<file path="config.mk">
export PLATFORM = ihp-sg13g2
export DESIGN_NAME = led_sequencer
export DESIGN_NICKNAME = d
export VERILOG_FILES = /design/src/rtl/led_sequencer.sv
export SDC_FILE = /design/constraint.sdc
export NUM_CORES = 1
export LEC_CHECK = 0
export BUFFER_PORTS_ARGS = -buffer_cell sg13g2_buf_2
export CORE_UTILIZATION = 63
export DETAILED_ROUTE_END_ITERATION = 8
export MAX_ROUTING_LAYER = Metal4
export PLACE_DENSITY = 0.86
export SYNTH_ARGS = -nofsm -noshare
export SYNTH_HDL_FRONTEND = slang
export SYNTH_SLANG_ARGS = --single-unit
</file>
<file path="constraint.sdc">
create_clock -name i_clk -period 3.35 [get_ports i_clk]
set_input_delay 0.1675 -clock i_clk [delete_from_list [all_inputs] [get_ports i_clk]]
set_output_delay 0.1675 -clock i_clk [all_outputs]
set_load 0.02 [all_outputs]
</file>
<file path="src/rtl/led_sequencer.sv">
// LED bank sequencer: a shared prescaler drives a mode-selected pattern engine.
// Mode requests use valid/ready and only take effect on a tick boundary.
module led_sequencer #(
    parameter int TICK_DIV = 12_500_000,
    parameter int NUM_LED  = 4
) (
    input  logic               i_clk,
    input  logic               i_rst_n,
    input  logic               i_mode_valid,
    input  logic [1:0]         i_mode,
    output logic               o_mode_ready,
    output logic [1:0]         o_mode,
    output logic [NUM_LED-1:0] o_led,
    output logic               o_tick
);

    localparam int CW = (TICK_DIV > 1) ? $clog2(TICK_DIV) : 1;
    localparam logic [CW-1:0] LAST = CW'(TICK_DIV - 1);

    localparam logic [NUM_LED-1:0] LED_LO = {{(NUM_LED-1){1'b0}}, 1'b1};
    localparam logic [NUM_LED-1:0] LED_HI = {1'b1, {(NUM_LED-1){1'b0}}};

    localparam logic [1:0] M_OFF    = 2'd0;
    localparam logic [1:0] M_BLINK  = 2'd1;
    localparam logic [1:0] M_CHASE  = 2'd2;
    localparam logic [1:0] M_BOUNCE = 2'd3;

    typedef enum logic {
        RUN  = 1'b0,
        PEND = 1'b1
    } state_t;

    typedef enum logic {
        DIR_UP   = 1'b0,
        DIR_DOWN = 1'b1
    } dir_t;

    state_t              state_q, state_d;
    dir_t                dir_q,   dir_d;
    logic [CW-1:0]       cnt_q,   cnt_d;
    logic [1:0]          mode_q,  mode_d;
    logic [1:0]          pend_q,  pend_d;
    logic [NUM_LED-1:0]  led_q,   led_d;
    logic [NUM_LED-1:0]  shl,     shr;
    logic                tick;

    assign tick         = (cnt_q == LAST);
    assign o_tick       = tick;
    assign o_mode_ready = (state_q == RUN);
    assign o_mode       = mode_q;
    assign o_led        = led_q;

    assign shl = led_q << 1;
    assign shr = led_q >> 1;

    always_comb begin
        state_d = state_q;
        dir_d   = dir_q;
        mode_d  = mode_q;
        pend_d  = pend_q;
        led_d   = led_q;
        cnt_d   = tick ? '0 : cnt_q + CW'(1);

        if (state_q == PEND && tick) begin
            // Restart the pattern even when the requested mode is unchanged.
            mode_d  = pend_q;
            dir_d   = DIR_UP;
            state_d = RUN;
            unique case (pend_q)
                M_OFF:    led_d = '0;
                M_BLINK:  led_d = '1;
                M_CHASE:  led_d = LED_LO;
                M_BOUNCE: led_d = LED_LO;
                default:  led_d = '0;
            endcase
        end else begin
            if (tick) begin
                unique case (mode_q)
                    M_OFF:   led_d = '0;
                    M_BLINK: led_d = ~led_q;
                    M_CHASE: led_d = {led_q[NUM_LED-2:0], led_q[NUM_LED-1]};
                    M_BOUNCE: begin
                        if (dir_q == DIR_UP) begin
                            led_d = shl;
                            if (shl == LED_HI) dir_d = DIR_DOWN;
                        end else begin
                            led_d = shr;
                            if (shr == LED_LO) dir_d = DIR_UP;
                        end
                    end
                    default: led_d = '0;
                endcase
            end
            // A request accepted on a tick edge waits for the following tick.
            if (state_q == RUN && i_mode_valid) begin
                pend_d  = i_mode;
                state_d = PEND;
            end
        end
    end

    always_ff @(posedge i_clk) begin
        if (!i_rst_n) begin
            state_q <= RUN;
            dir_q   <= DIR_UP;
            cnt_q   <= '0;
            mode_q  <= M_OFF;
            pend_q  <= M_OFF;
            led_q   <= '0;
        end else begin
            state_q <= state_d;
            dir_q   <= dir_d;
            cnt_q   <= cnt_d;
            mode_q  <= mode_d;
            pend_q  <= pend_d;
            led_q   <= led_d;
        end
    end

endmodule

</file>
==> run summary, run 1 <==
Setup Fix Bufs, Post-CTS - 0
number of optimization iterations in the first detailed-route pass - 4
total wirelength of the detailed-routed design - 5010 um
Post-Place Cells - 235
arrival time worst endpoint - 1340 ps
weighted congestion at the end of routability-driven global placement - 0.533
diode insertion count for antenna repair - 0
r2r setup slk - 1920 ps
minimum setup slack after placement - 1950 ps
Remaining Overflow, GRT - 0
maximum number of pins on one net before global-route repair - 9
wire length of the first global-routing pass - 8450 um
tapcell count - 0
unrepaired setup endpoints after global routing - no
Max IR drop VDD - 0.00213 V
detailed placement HPWL - 3850 um
buffer levels on the longest clock path - 2
part of the power in the clock network - 26.0%
Area growth syn-to-layout - 15.6%
clock latency of the later-clocked register in the worst-skew pair - 220 ps
vias in the first global route - 1409
Fmax - 665 MHz
placeable core region - 4800 um2
Clock Sinks - 34
number of buffers added to fix hold violations after cts - 0
Leak Pwr - 87.0 nW
number of buffers added by the clock tree synthesis step - 9
number of distinct standard cells referenced by the synthesized netlist - 31
crit path launch type - register
DR WL/cell - 20.0 um
area of the die - 11300 um2
clock tree root driver cell - sg13g2_buf_4
setup TNS - 0 ps
initial antenna violation count - 0
via count of the routed design - 1420
cell area after synthesis - 3190 um2
site row count - 18
time the final worst path needs with I/O delays and setup - 1500 ps
final critical-path setup slack - 1850 ps
largest family of logic cells by synthesized area - simple AND/OR/NAND/NOR gates
TritonCTS clock tree - done
sort of element at the end of the critical path - primary output
areal power density over the cells - 212 nW/um2
post-synthesis compound-gate area fraction - 6.42%
synthesis-stage register bit count - 34
Port-buffer cells - 12
yosys warns - 1
post-detailed-route DRC marker count - 0
number of placed I/O pins - 13
footprint of the multi-input gates - 1390 um2
routed via count divided by cell count - 5.68
syn avg cell area - 17.0 um2
Final period util - 44.9%
worst path cell trace - and4_1, nand2_1, or4_1, buf_1, inv_4, buf_2
XOR/XNOR share of the synthesized area - 10.0%
Iteration-0 DRC Markers - 156
Net Sw Frac - 15.1%
number of non-filler instances in the completed layout - 250
# Max-Cap Violations - 0
effective utilization at floorplan - 66.5%
fraction of synthesized area in multiplexers - 1.14%
Hold WC Path Type - input port to register
commonest non-fill, non-tap cells in the layout - 34 x sg13g2_dfrbpq_1, 34 x sg13g2_tiehi, 27 x sg13g2_nor2_1
number of instances in the synthesized netlist - 188
area of placed instances - 3530 um2
slowest CP cell - sg13g2_dfrbpq_1
Sequential Area - 1670 um2
switching power of the nets - 118 uW
number of max-fanout violations in the final report - 0
combinational cell fraction of total power - 2.7%
H-tree depth reported by CTS - 3
area share of the largest cell type after synthesis - 52.2%
NumNets Final - 251
register clock-pin slew on the reported worst setup and hold paths - 50 ps
data required time of the worst path - 3180 ps
number of endpoints failing setup at the final stage - 0
fraction of layout instances using a drive strength above 1 - 10.8%
Seq pwr share - 71.3%
result of the run - finished, final reports clean
Crit Path Category - register to primary output
die boundary height - 106 um
Finished Cell Area - 3690 um2
Final Hold Vio Count - 0
internal power consumption - 664 uW
largest cells by area after synthesis - sg13g2_dfrbpq_1 52%, sg13g2_xor2_1 7.3%, sg13g2_nor2_1 6.1%, sg13g2_nand2_1 3.9%, sg13g2_nand4_1 3.4%
Clock Skews - 8.66 ps
dominant cell type by area after synthesis - sg13g2_dfrbpq_1
Fillers - 205
width of the die - 106 um
delay contributed by the slowest stage of the critical path - 240 ps
post-synthesis share of cell area spent on and, or, nand and nor gates - 25.9%
sequential-to-total area share from yosys stat - 52.2%
total track usage - 9.74%
headroom to the max-slew limit - 88.1%
dominant synthesized flop cell - sg13g2_dfrbpq_1
post-route antenna net violation count - 0
largest fanout of any net on the critical path - 8
post-cts repair resize count - 0
Least-Margin Pin Slew - 299 ps
final max-slew violation count - 0
[final timing paths]
| kind | startpoint | endpoint | cells after the start |
|---|---|---|---|
| hold reg to reg | pend_q[1]$_SDFFE_PN0P_ | o_mode[1]$_SDFFE_PN0P_ | 2 |
| setup / recovery | cnt_q[10]$_SDFF_PP0_ | o_tick | 6 |
| setup reg to reg | cnt_q[1]$_SDFF_PP0_ | cnt_q[21]$_SDFF_PP0_ | 6 |
| hold / removal | i_mode[1] | pend_q[1]$_SDFFE_PN0P_ | 3 |
[state kept, by name, indices dropped and copies added, names as in the netlist]
name     count
o_mode       2
o_led        4
pend_q       2
dir_q        1
cnt_q       24
state_q      1
[area by class of cell]
type	instances	share of cell area, %
Clock buffer	9	3.54
Clock inverter	6	0.885
Inverter	10	1.62
Multi-Input combinational cell	137	37.6
Sequential cell	34	45.1
Tie cell	34	6.69
Timing Repair Buffer	20	4.52
[critical path, delay by kind of cell (launching register included)]
family                 cells  cell delay (ps)
DFF                        1              240
and+or+nand+nor            3              510
buffers and inverters      3              360
[per-stage QoR]
step	hold slack (ps)	power (mW)	util (%)
after CTS	107	0.784	76.9
after floorplan	255	0.577	-
after global placement	299	0.582	73.5
final	118	0.782	76.9
after detailed placement	301	0.584	73.5
after global routing	93.9	0.805	76.9
[cells in the mapped netlist, types with 3 or more instances]
cell type         n
sg13g2_nor3_1     3
sg13g2_dfrbpq_1  34
sg13g2_nor4_1     3
sg13g2_nand4_1   10
sg13g2_or2_1      3
sg13g2_a221oi_1   3
sg13g2_nand3_1   12
sg13g2_and2_1     3
sg13g2_inv_1      9
sg13g2_o21ai_1    5
sg13g2_nor2b_1    4
sg13g2_a21oi_1    8
sg13g2_nor2_1    27
sg13g2_xnor2_1    6
sg13g2_xor2_1    16
sg13g2_a22oi_1    4
sg13g2_nand2_1   17
sg13g2_nor2_2     3
[power groups by stage]
stage          sequential, mW  clock, mW  combinational, mW
2_1_floorplan           0.563          0             0.0147
3_3_place_gp            0.563          0             0.0190
3_5_place_dp            0.564          0             0.0199
4_1_cts                 0.557      0.207             0.0202
5_1_grt                 0.557      0.224             0.0240
6_report                0.558      0.203             0.0210
[routing by layer]
| metal | global-route usage [%] | wire, um | share of wire [%] |
|---|---|---|---|
| Metal5 | - | 0 | 0 |
| Metal4 | 0.0877 | 305 | 6.1 |
| Metal3 | 9.43 | 1900 | 38 |
| Metal2 | 19.8 | 2810 | 56 |
[cell families after synthesis]
kind of cell,after synthesis
flip-flops,34
AO/OA/AOI/OAI,20
XOR/XNOR,22
buffers and inverters,16
multiplexers,2
AND/OR/NAND/NOR,93
other,1
Note: power is estimated with default switching activity, not from simulation.
==> inputs of run 2 (changes only) <==
CORE_UTILIZATION = 59   (was 63)
PLACE_DENSITY = 0.81   (was 0.86)
clock period = 1.5 ns   (was 3.35 ns; I/O delays follow)
==> run summary, run 2 (synthesized netlist as in run 1, its figures left out) <==
Clock Sinks - 34 (unchanged)
Least-Margin Pin Slew - 283 ps (-16.8 ps)
H-tree depth reported by CTS - 3 (unchanged)
effective utilization at floorplan - 60.9% (-5.6 points)
via count of the routed design - 1395 (-1.8%)
delay contributed by the slowest stage of the critical path - 250 ps (about the same)
Setup Fix Bufs, Post-CTS - 0 (unchanged)
number of buffers added to fix hold violations after cts - 0 (unchanged)
diode insertion count for antenna repair - 0 (unchanged)
Port-buffer cells - 12 (unchanged)
headroom to the max-slew limit - 88.7% (+0.67 points)
part of the power in the clock network - 25.9% (about the same)
wire length of the first global-routing pass - 7620 um (-9.8%)
detailed placement HPWL - 3410 um (-11%)
routed via count divided by cell count - 5.58 (-1.8%)
time the final worst path needs with I/O delays and setup - 1330 ps
number of flip-flops under the largest register name - 24 (unchanged)
placeable core region - 5240 um2 (+9.1%)
final max-slew violation count - 0 (unchanged)
register clock-pin slew on the reported worst setup and hold paths - 40 ps (about the same)
clock latency of the later-clocked register in the worst-skew pair - 220 ps (about the same)
Fmax - 751 MHz
post-route antenna net violation count - 0 (unchanged)
Leak Pwr - 111 nW (+27%)
# Max-Cap Violations - 0 (unchanged)
post-detailed-route DRC marker count - 0 (unchanged)
Final period util - 88.8%
register name with the most flops - cnt_q
areal power density over the cells - 472 nW/um2 (+120%)
Area growth syn-to-layout - 15.7% (about the same)
vias in the first global route - 1390 (-1.3%)
number of max-fanout violations in the final report - 0 (unchanged)
weighted congestion at the end of routability-driven global placement - 0.628 (+18%)
commonest non-fill, non-tap cells in the layout - 34 x sg13g2_dfrbpq_1, 34 x sg13g2_tiehi, 27 x sg13g2_nor2_1
tapcell count - 0 (unchanged)
clock tree root driver cell - sg13g2_buf_4
combinational cell fraction of total power - 2.6% (about the same)
Crit Path Category - register to register
area of the die - 11800 um2 (+4.5%)
Hold WC Path Type - input port to register
Finished Cell Area - 3690 um2 (about the same)
setup TNS - 0 ps (unchanged)
Seq pwr share - 71.5% (+0.2 points)
Max IR drop VDD - 0.00261 V (+23%)
width of the die - 109 um (+2.2%)
cell repeated most along the worst path - sg13g2_nand4_1
sort of element at the end of the critical path - register
area of placed instances - 3530 um2 (about the same)
crit path launch type - register
number of placed I/O pins - 13 (unchanged)
data required time of the worst path - 1600 ps (-1580 ps)
slowest CP cell - sg13g2_nor4_2
number of endpoints failing setup at the final stage - 0 (unchanged)
Final Hold Vio Count - 0 (unchanged)
total track usage - 8.06% (-1.7 points)
buffer levels on the longest clock path - 2 (unchanged)
fraction of layout instances using a drive strength above 1 - 11.2% (+0.40 points)
Net Sw Frac - 14.9% (-0.23 points)
site row count - 19 (+1)
unrepaired setup endpoints after global routing - no
result of the run - finished, final reports clean
total wirelength of the detailed-routed design - 4580 um (-8.7%)
initial antenna violation count - 0 (unchanged)
maximum number of pins on one net before global-route repair - 9 (unchanged)
largest fanout of any net on the critical path - 8 (unchanged)
number of buffers added by the clock tree synthesis step - 9 (unchanged)
switching power of the nets - 259 uW (+120%)
Remaining Overflow, GRT - 0 (unchanged)
number of optimization iterations in the first detailed-route pass - 4 (unchanged)
DR WL/cell - 18.3 um (-8.7%)
worst path cell trace - nand4_1, nor4_2, buf_2, nand4_1, xor2_1, nor2_2
Clock Skews - 3.76 ps (-4.89 ps)
NumNets Final - 251 (unchanged)
die boundary height - 109 um (+2.2%)
tightest hold margin - 33.4 ps (-84.5 ps)
internal power consumption - 1.48 mW (+120%)
TritonCTS clock tree - done
Iteration-0 DRC Markers - 57 (-63%)
arrival time worst endpoint - 1440 ps (+100 ps)
post-cts repair resize count - 0 (unchanged)
-- run 2: cell count changes in the layout (fill, tap and decap cells not counted) --
cell          before  now
sg13g2_buf_2      12   13
sg13g2_buf_1       8    7
-- run 2: area by class of cell --
| class | count | area, um2 |
|---|---|---|
| sequential | 34 | 1670 |
| fill | 252 | 1550 |
| multi-input combinational | 137 | 1390 |
| tie | 34 | 247 |
| timing repair buffer | 20 | 169 |
| clock buffer | 9 | 131 |
| inverter | 10 | 59.9 |
| clock inverter | 6 | 32.7 |
-- run 2: power groups by stage --
stage,Clock [mW],Combinational (mW),Sequential [mW]
floorplan,0,0.0328,1.26
global placement,0,0.0435,1.26
detailed placement,0,0.0438,1.26
CTS,0.463,0.0443,1.24
global route,0.500,0.0516,1.24
finish,0.452,0.0451,1.25
-- run 2: worst paths after layout --
path | from | to | slack (ps) | cells past startpoint
worst min register to register | dir_q$_SDFFE_PP0P_ | dir_q$_SDFFE_PP0P_ | 330 | 2
worst max-delay path | cnt_q[0]$_SDFF_PP0_ | cnt_q[21]$_SDFF_PP0_ | 170 | 6
worst max register to register | cnt_q[0]$_SDFF_PP0_ | cnt_q[21]$_SDFF_PP0_ | 170 | 6
worst min-delay path | i_mode[0] | pend_q[0]$_SDFFE_PN0P_ | 30 | 3
-- run 2: worst max-delay path, delay by kind of cell (launching register included) --
family	cells	cell delay, ps
xor+xnor	1	130
buf+inv	1	180
flops	1	240
simple gates	4	660
-- run 2: layer usage --
layer | GRT usage (%) | routed length, um | vias to the layer above
Metal3 | 8.56 | 2000 | 36
Metal2 | 15.4 | 2440 | 607
Metal1 | - | - | 752
Metal5 | - | 0 | -
Metal4 | 0 | 136 | 0
-- run 2: stage by stage --
step           utilization, %  setup slack, ps  std cells  total power, mW
2_1_floorplan               -              362        221             1.29
3_3_place_gp             67.3              220        235             1.30
3_5_place_dp             67.3              191        235             1.30
4_1_cts                  70.5              167        250             1.75
5_1_grt                  70.5             25.5        250             1.80
6_report                 70.5              168        250             1.74
==> inputs of run 3 (changes only) <==
ABC_AREA = 1   (was not set)
BUFFER_PORTS_ARGS = not set   (was -buffer_cell sg13g2_buf_2)
CORE_UTILIZATION = 61   (was 59)
DONT_BUFFER_PORTS = 1   (was not set)
PLACE_DENSITY = 0.8   (was 0.81)
==> run summary, run 3 <==
placeable core region - 4870 um2 (-7.1%)
worst-case reg-to-reg path depth - 10 (+4)
dominant synthesized flop cell - sg13g2_dfrbpq_1
Clock Skews - 9.19 ps (+5.43 ps)
total track usage - 9.86% (+1.8 points)
weighted congestion at the end of routability-driven global placement - 0.533 (-15%)
Post-Route Utilization - 83.4% (+13 points)
largest family of logic cells by synthesized area - simple AND/OR/NAND/NOR gates
wire length of the first global-routing pass - 8780 um (+15%)
diode insertion count for antenna repair - 0 (unchanged)
Area growth syn-to-layout - 28.5%
detailed placement HPWL - 3920 um (+15%)
Port-buffer cells - 0 (-12)
vias in the first global route - 1523 (+9.6%)
via count of the routed design - 1857 (+33%)
Final period util - 100% (+12 points)
critical path depth - 10 (+4)
post-synthesis compound-gate area fraction - 8.56% (+2.1 points)
setup TNS - -7.10 ps (-7.10 ps)
routed wl Metal4 - 560 um (+310%)
tightest hold margin - 306 ps (+272 ps)
total wirelength of the detailed-routed design - 6550 um (+43%)
headroom to the max-slew limit - 90.5% (+1.8 points)
Least-Margin Pin Slew - 238 ps (-45.0 ps)
final max-slew violation count - 0 (unchanged)
fraction of layout instances using a drive strength above 1 - 13.3% (+2.1 points)
site row count - 18 (-1)
initial antenna violation count - 0 (unchanged)
buffer levels on the longest clock path - 2 (unchanged)
Final Hold Vio Count - 0 (unchanged)
Final Total Pwr - 1.76 mW (+0.92%)
number of max-fanout violations in the final report - 0 (unchanged)
syn avg cell area - 14.8 um2 (-13%)
number of distinct standard cells referenced by the synthesized netlist - 23 (-26%)
Hold WC Path Type - register to register
fraction of synthesized area in multiplexers - 0% (-1.1 points)
Fmax - 664 MHz (-12%)
# Max-Cap Violations - 0 (unchanged)
number of instances in the synthesized netlist - 214 (+14%)
tapcell count - 0 (unchanged)
NumNets Final - 310 (+24%)
sequential-to-total area share from yosys stat - 52.7% (+0.54 points)
TritonCTS clock tree - done
buffers and inverters on the worst path - 0 (-1)
Remaining Overflow, GRT - 0 (unchanged)
dominant cell type by area after synthesis - sg13g2_dfrbpq_1
number of buffers added by the clock tree synthesis step - 9 (unchanged)
slowest CP cell - sg13g2_dfrbpq_2
area share of the largest cell type after synthesis - 52.7% (+0.54 points)
wl on Metal2 - 3590 um (+47%)
yosys warns - 1 (unchanged)
arrival time worst endpoint - 1620 ps (+180 ps)
XOR/XNOR share of the synthesized area - 0.460% (-9.5 points)
post-detailed-route DRC marker count - 0 (unchanged)
delay contributed by the slowest stage of the critical path - 200 ps (-50 ps)
area of the die - 11400 um2 (-2.9%)
register name with the most flops - cnt_q
Crit Path Category - register to register
time the final worst path needs with I/O delays and setup - 1510 ps (+175 ps)
number of optimization iterations in the first detailed-route pass - 4 (unchanged)
routed via count divided by cell count - 6.01 (+7.7%)
DR WL/cell - 21.2 um (+16%)
clock tree root driver cell - sg13g2_buf_4
data required time of the worst path - 1610 ps (about the same)
Max IR drop VDD - 0.00574 V (+120%)
largest cells by area after synthesis - sg13g2_dfrbpq_1 53%, sg13g2_nor2_1 7.6%, sg13g2_inv_1 6.2%, sg13g2_nor3_1 6.0%, sg13g2_a21oi_1 4.3%
minimum setup slack after placement - 19.6 ps (-172 ps)
number of endpoints failing setup at the final stage - 1 (+1)
largest fanout of any net on the critical path - 5 (-3)
commonest non-fill, non-tap cells in the layout - 40 x sg13g2_inv_1, 38 x sg13g2_buf_1, 34 x sg13g2_tiehi
die boundary height - 107 um (-1.5%)
clock latency of the later-clocked register in the worst-skew pair - 230 ps (about the same)
Clock Sinks - 34 (unchanged)
cell family with the largest share of critical-path delay - simple AND/OR/NAND/NOR gates
synth cell count leaders - 36 x sg13g2_inv_1, 34 x sg13g2_dfrbpq_1, 33 x sg13g2_nor2_1
result of the run - complete, but fails checks
areal power density over the cells - 433 nW/um2 (-8.2%)
amount of wire on Metal3 after detailed routing - 2410 um (+20%)
Iteration-0 DRC Markers - 151 (+160%)
number of flip-flops under the largest register name - 24 (unchanged)
width of the die - 107 um (-1.5%)
cell area after synthesis - 3160 um2 (-1.0%)
count leader, synth - sg13g2_inv_1
final critical-path setup slack - -7.10 ps (-175 ps)
number of cells on the worst hold path - 2 (-1)
post-route antenna net violation count - 0 (unchanged)
commonest non-fill, non-tap cell in the layout - sg13g2_inv_1
register clock-pin slew on the reported worst setup and hold paths - 50 ps (about the same)
Leak Pwr - 76.6 nW (-31%)
maximum number of pins on one net before global-route repair - 9 (unchanged)
effective utilization at floorplan - 64.9% (+4.0 points)
unrepaired setup endpoints after global routing - yes
sort of element at the end of the critical path - register
crit path launch type - register
synthesis-stage register bit count - 34 (unchanged)
number of placed I/O pins - 13 (unchanged)
post-synthesis share of cell area spent on and, or, nand and nor gates - 31.1% (+5.1 points)
H-tree depth reported by CTS - 3 (unchanged)
worst path cell trace - nand2_2, nor3_2, nand3_1, nor3_2, nand3_1, nor3_2, nand3_1, nand2_1, nand2_1, nor2b_1
violated checks - setup timing
==> run 3: cell types whose count changed in the layout (fill, tap and decap cells not counted), moves of 6 or more <==
cell,before,now
sg13g2_nor3_2,0,11
sg13g2_buf_1,7,38
sg13g2_o21ai_1,5,11
sg13g2_nand4_1,10,4
sg13g2_inv_1,15,40
sg13g2_xor2_1,16,0
sg13g2_nor3_1,3,15
sg13g2_buf_2,13,6
==> run 3: final cells by class <==
| type | count | area, um2 |
|---|---|---|
| Clock buffer | 9 | 131 |
| Clock inverter | 6 | 32.7 |
| Fill cell | 164 | 806 |
| Inverter | 36 | 200 |
| Multi-Input combinational cell | 140 | 1350 |
| Sequential cell | 34 | 1670 |
| Tie cell | 34 | 247 |
| Timing Repair Buffer | 50 | 434 |
==> run 3: worst reg2reg max path, delay by kind of cell (launching register included) <==
kind	cells	stage delay [ps]
DFF	1	200
and+or+nand+nor	10	1180
==> run 3: cell families after synthesis <==
group	count (synthesis)
AND/OR/NAND/NOR	110
buffers and inverters	39
flip-flops	34
AO/OA/AOI/OAI	29
XOR/XNOR	1
other	1
==> run 3: timing repair <==
action,in CTS,in global routing
setup buffers,0,40
resized for setup,0,25
hold buffers,4,0
setup endpoints to repair,0,26
endpoints found under the hold margin,9,0
==> run 3: final timing paths <==
kind | end | slack, ps | startpoint
max | cnt_q[22]$_SDFF_PP0_ | -7 | cnt_q[0]$_SDFF_PP0_
min | cnt_q[23]$_SDFF_PP0_ | 310 | cnt_q[23]$_SDFF_PP0_
max reg2reg | cnt_q[22]$_SDFF_PP0_ | -7 | cnt_q[0]$_SDFF_PP0_
min reg2reg | cnt_q[23]$_SDFF_PP0_ | 310 | cnt_q[23]$_SDFF_PP0_
==> run 3: per-layer routing <==
layer	vias to the layer above	part of all wire, %	track usage, %
Metal2	858	55	20.3
Metal5	-	0	-
Metal1	884	-	-
Metal4	0	8.5	0.214
Metal3	115	37	9.29
==> run 3: power breakdown <==
group,switching (mW),internal (mW)
clock,0.226,0.232
sequential,0.00511,1.24
combinational,0.0374,0.0208
total,0.269,1.49
==> run 3: metrics by stage <==
stage	cell area (um2)	cells
after global routing	4060	309
after CTS	3660	271
after global placement	3430	252
after floorplan	3400	247
after detailed placement	3430	252
final	4060	309
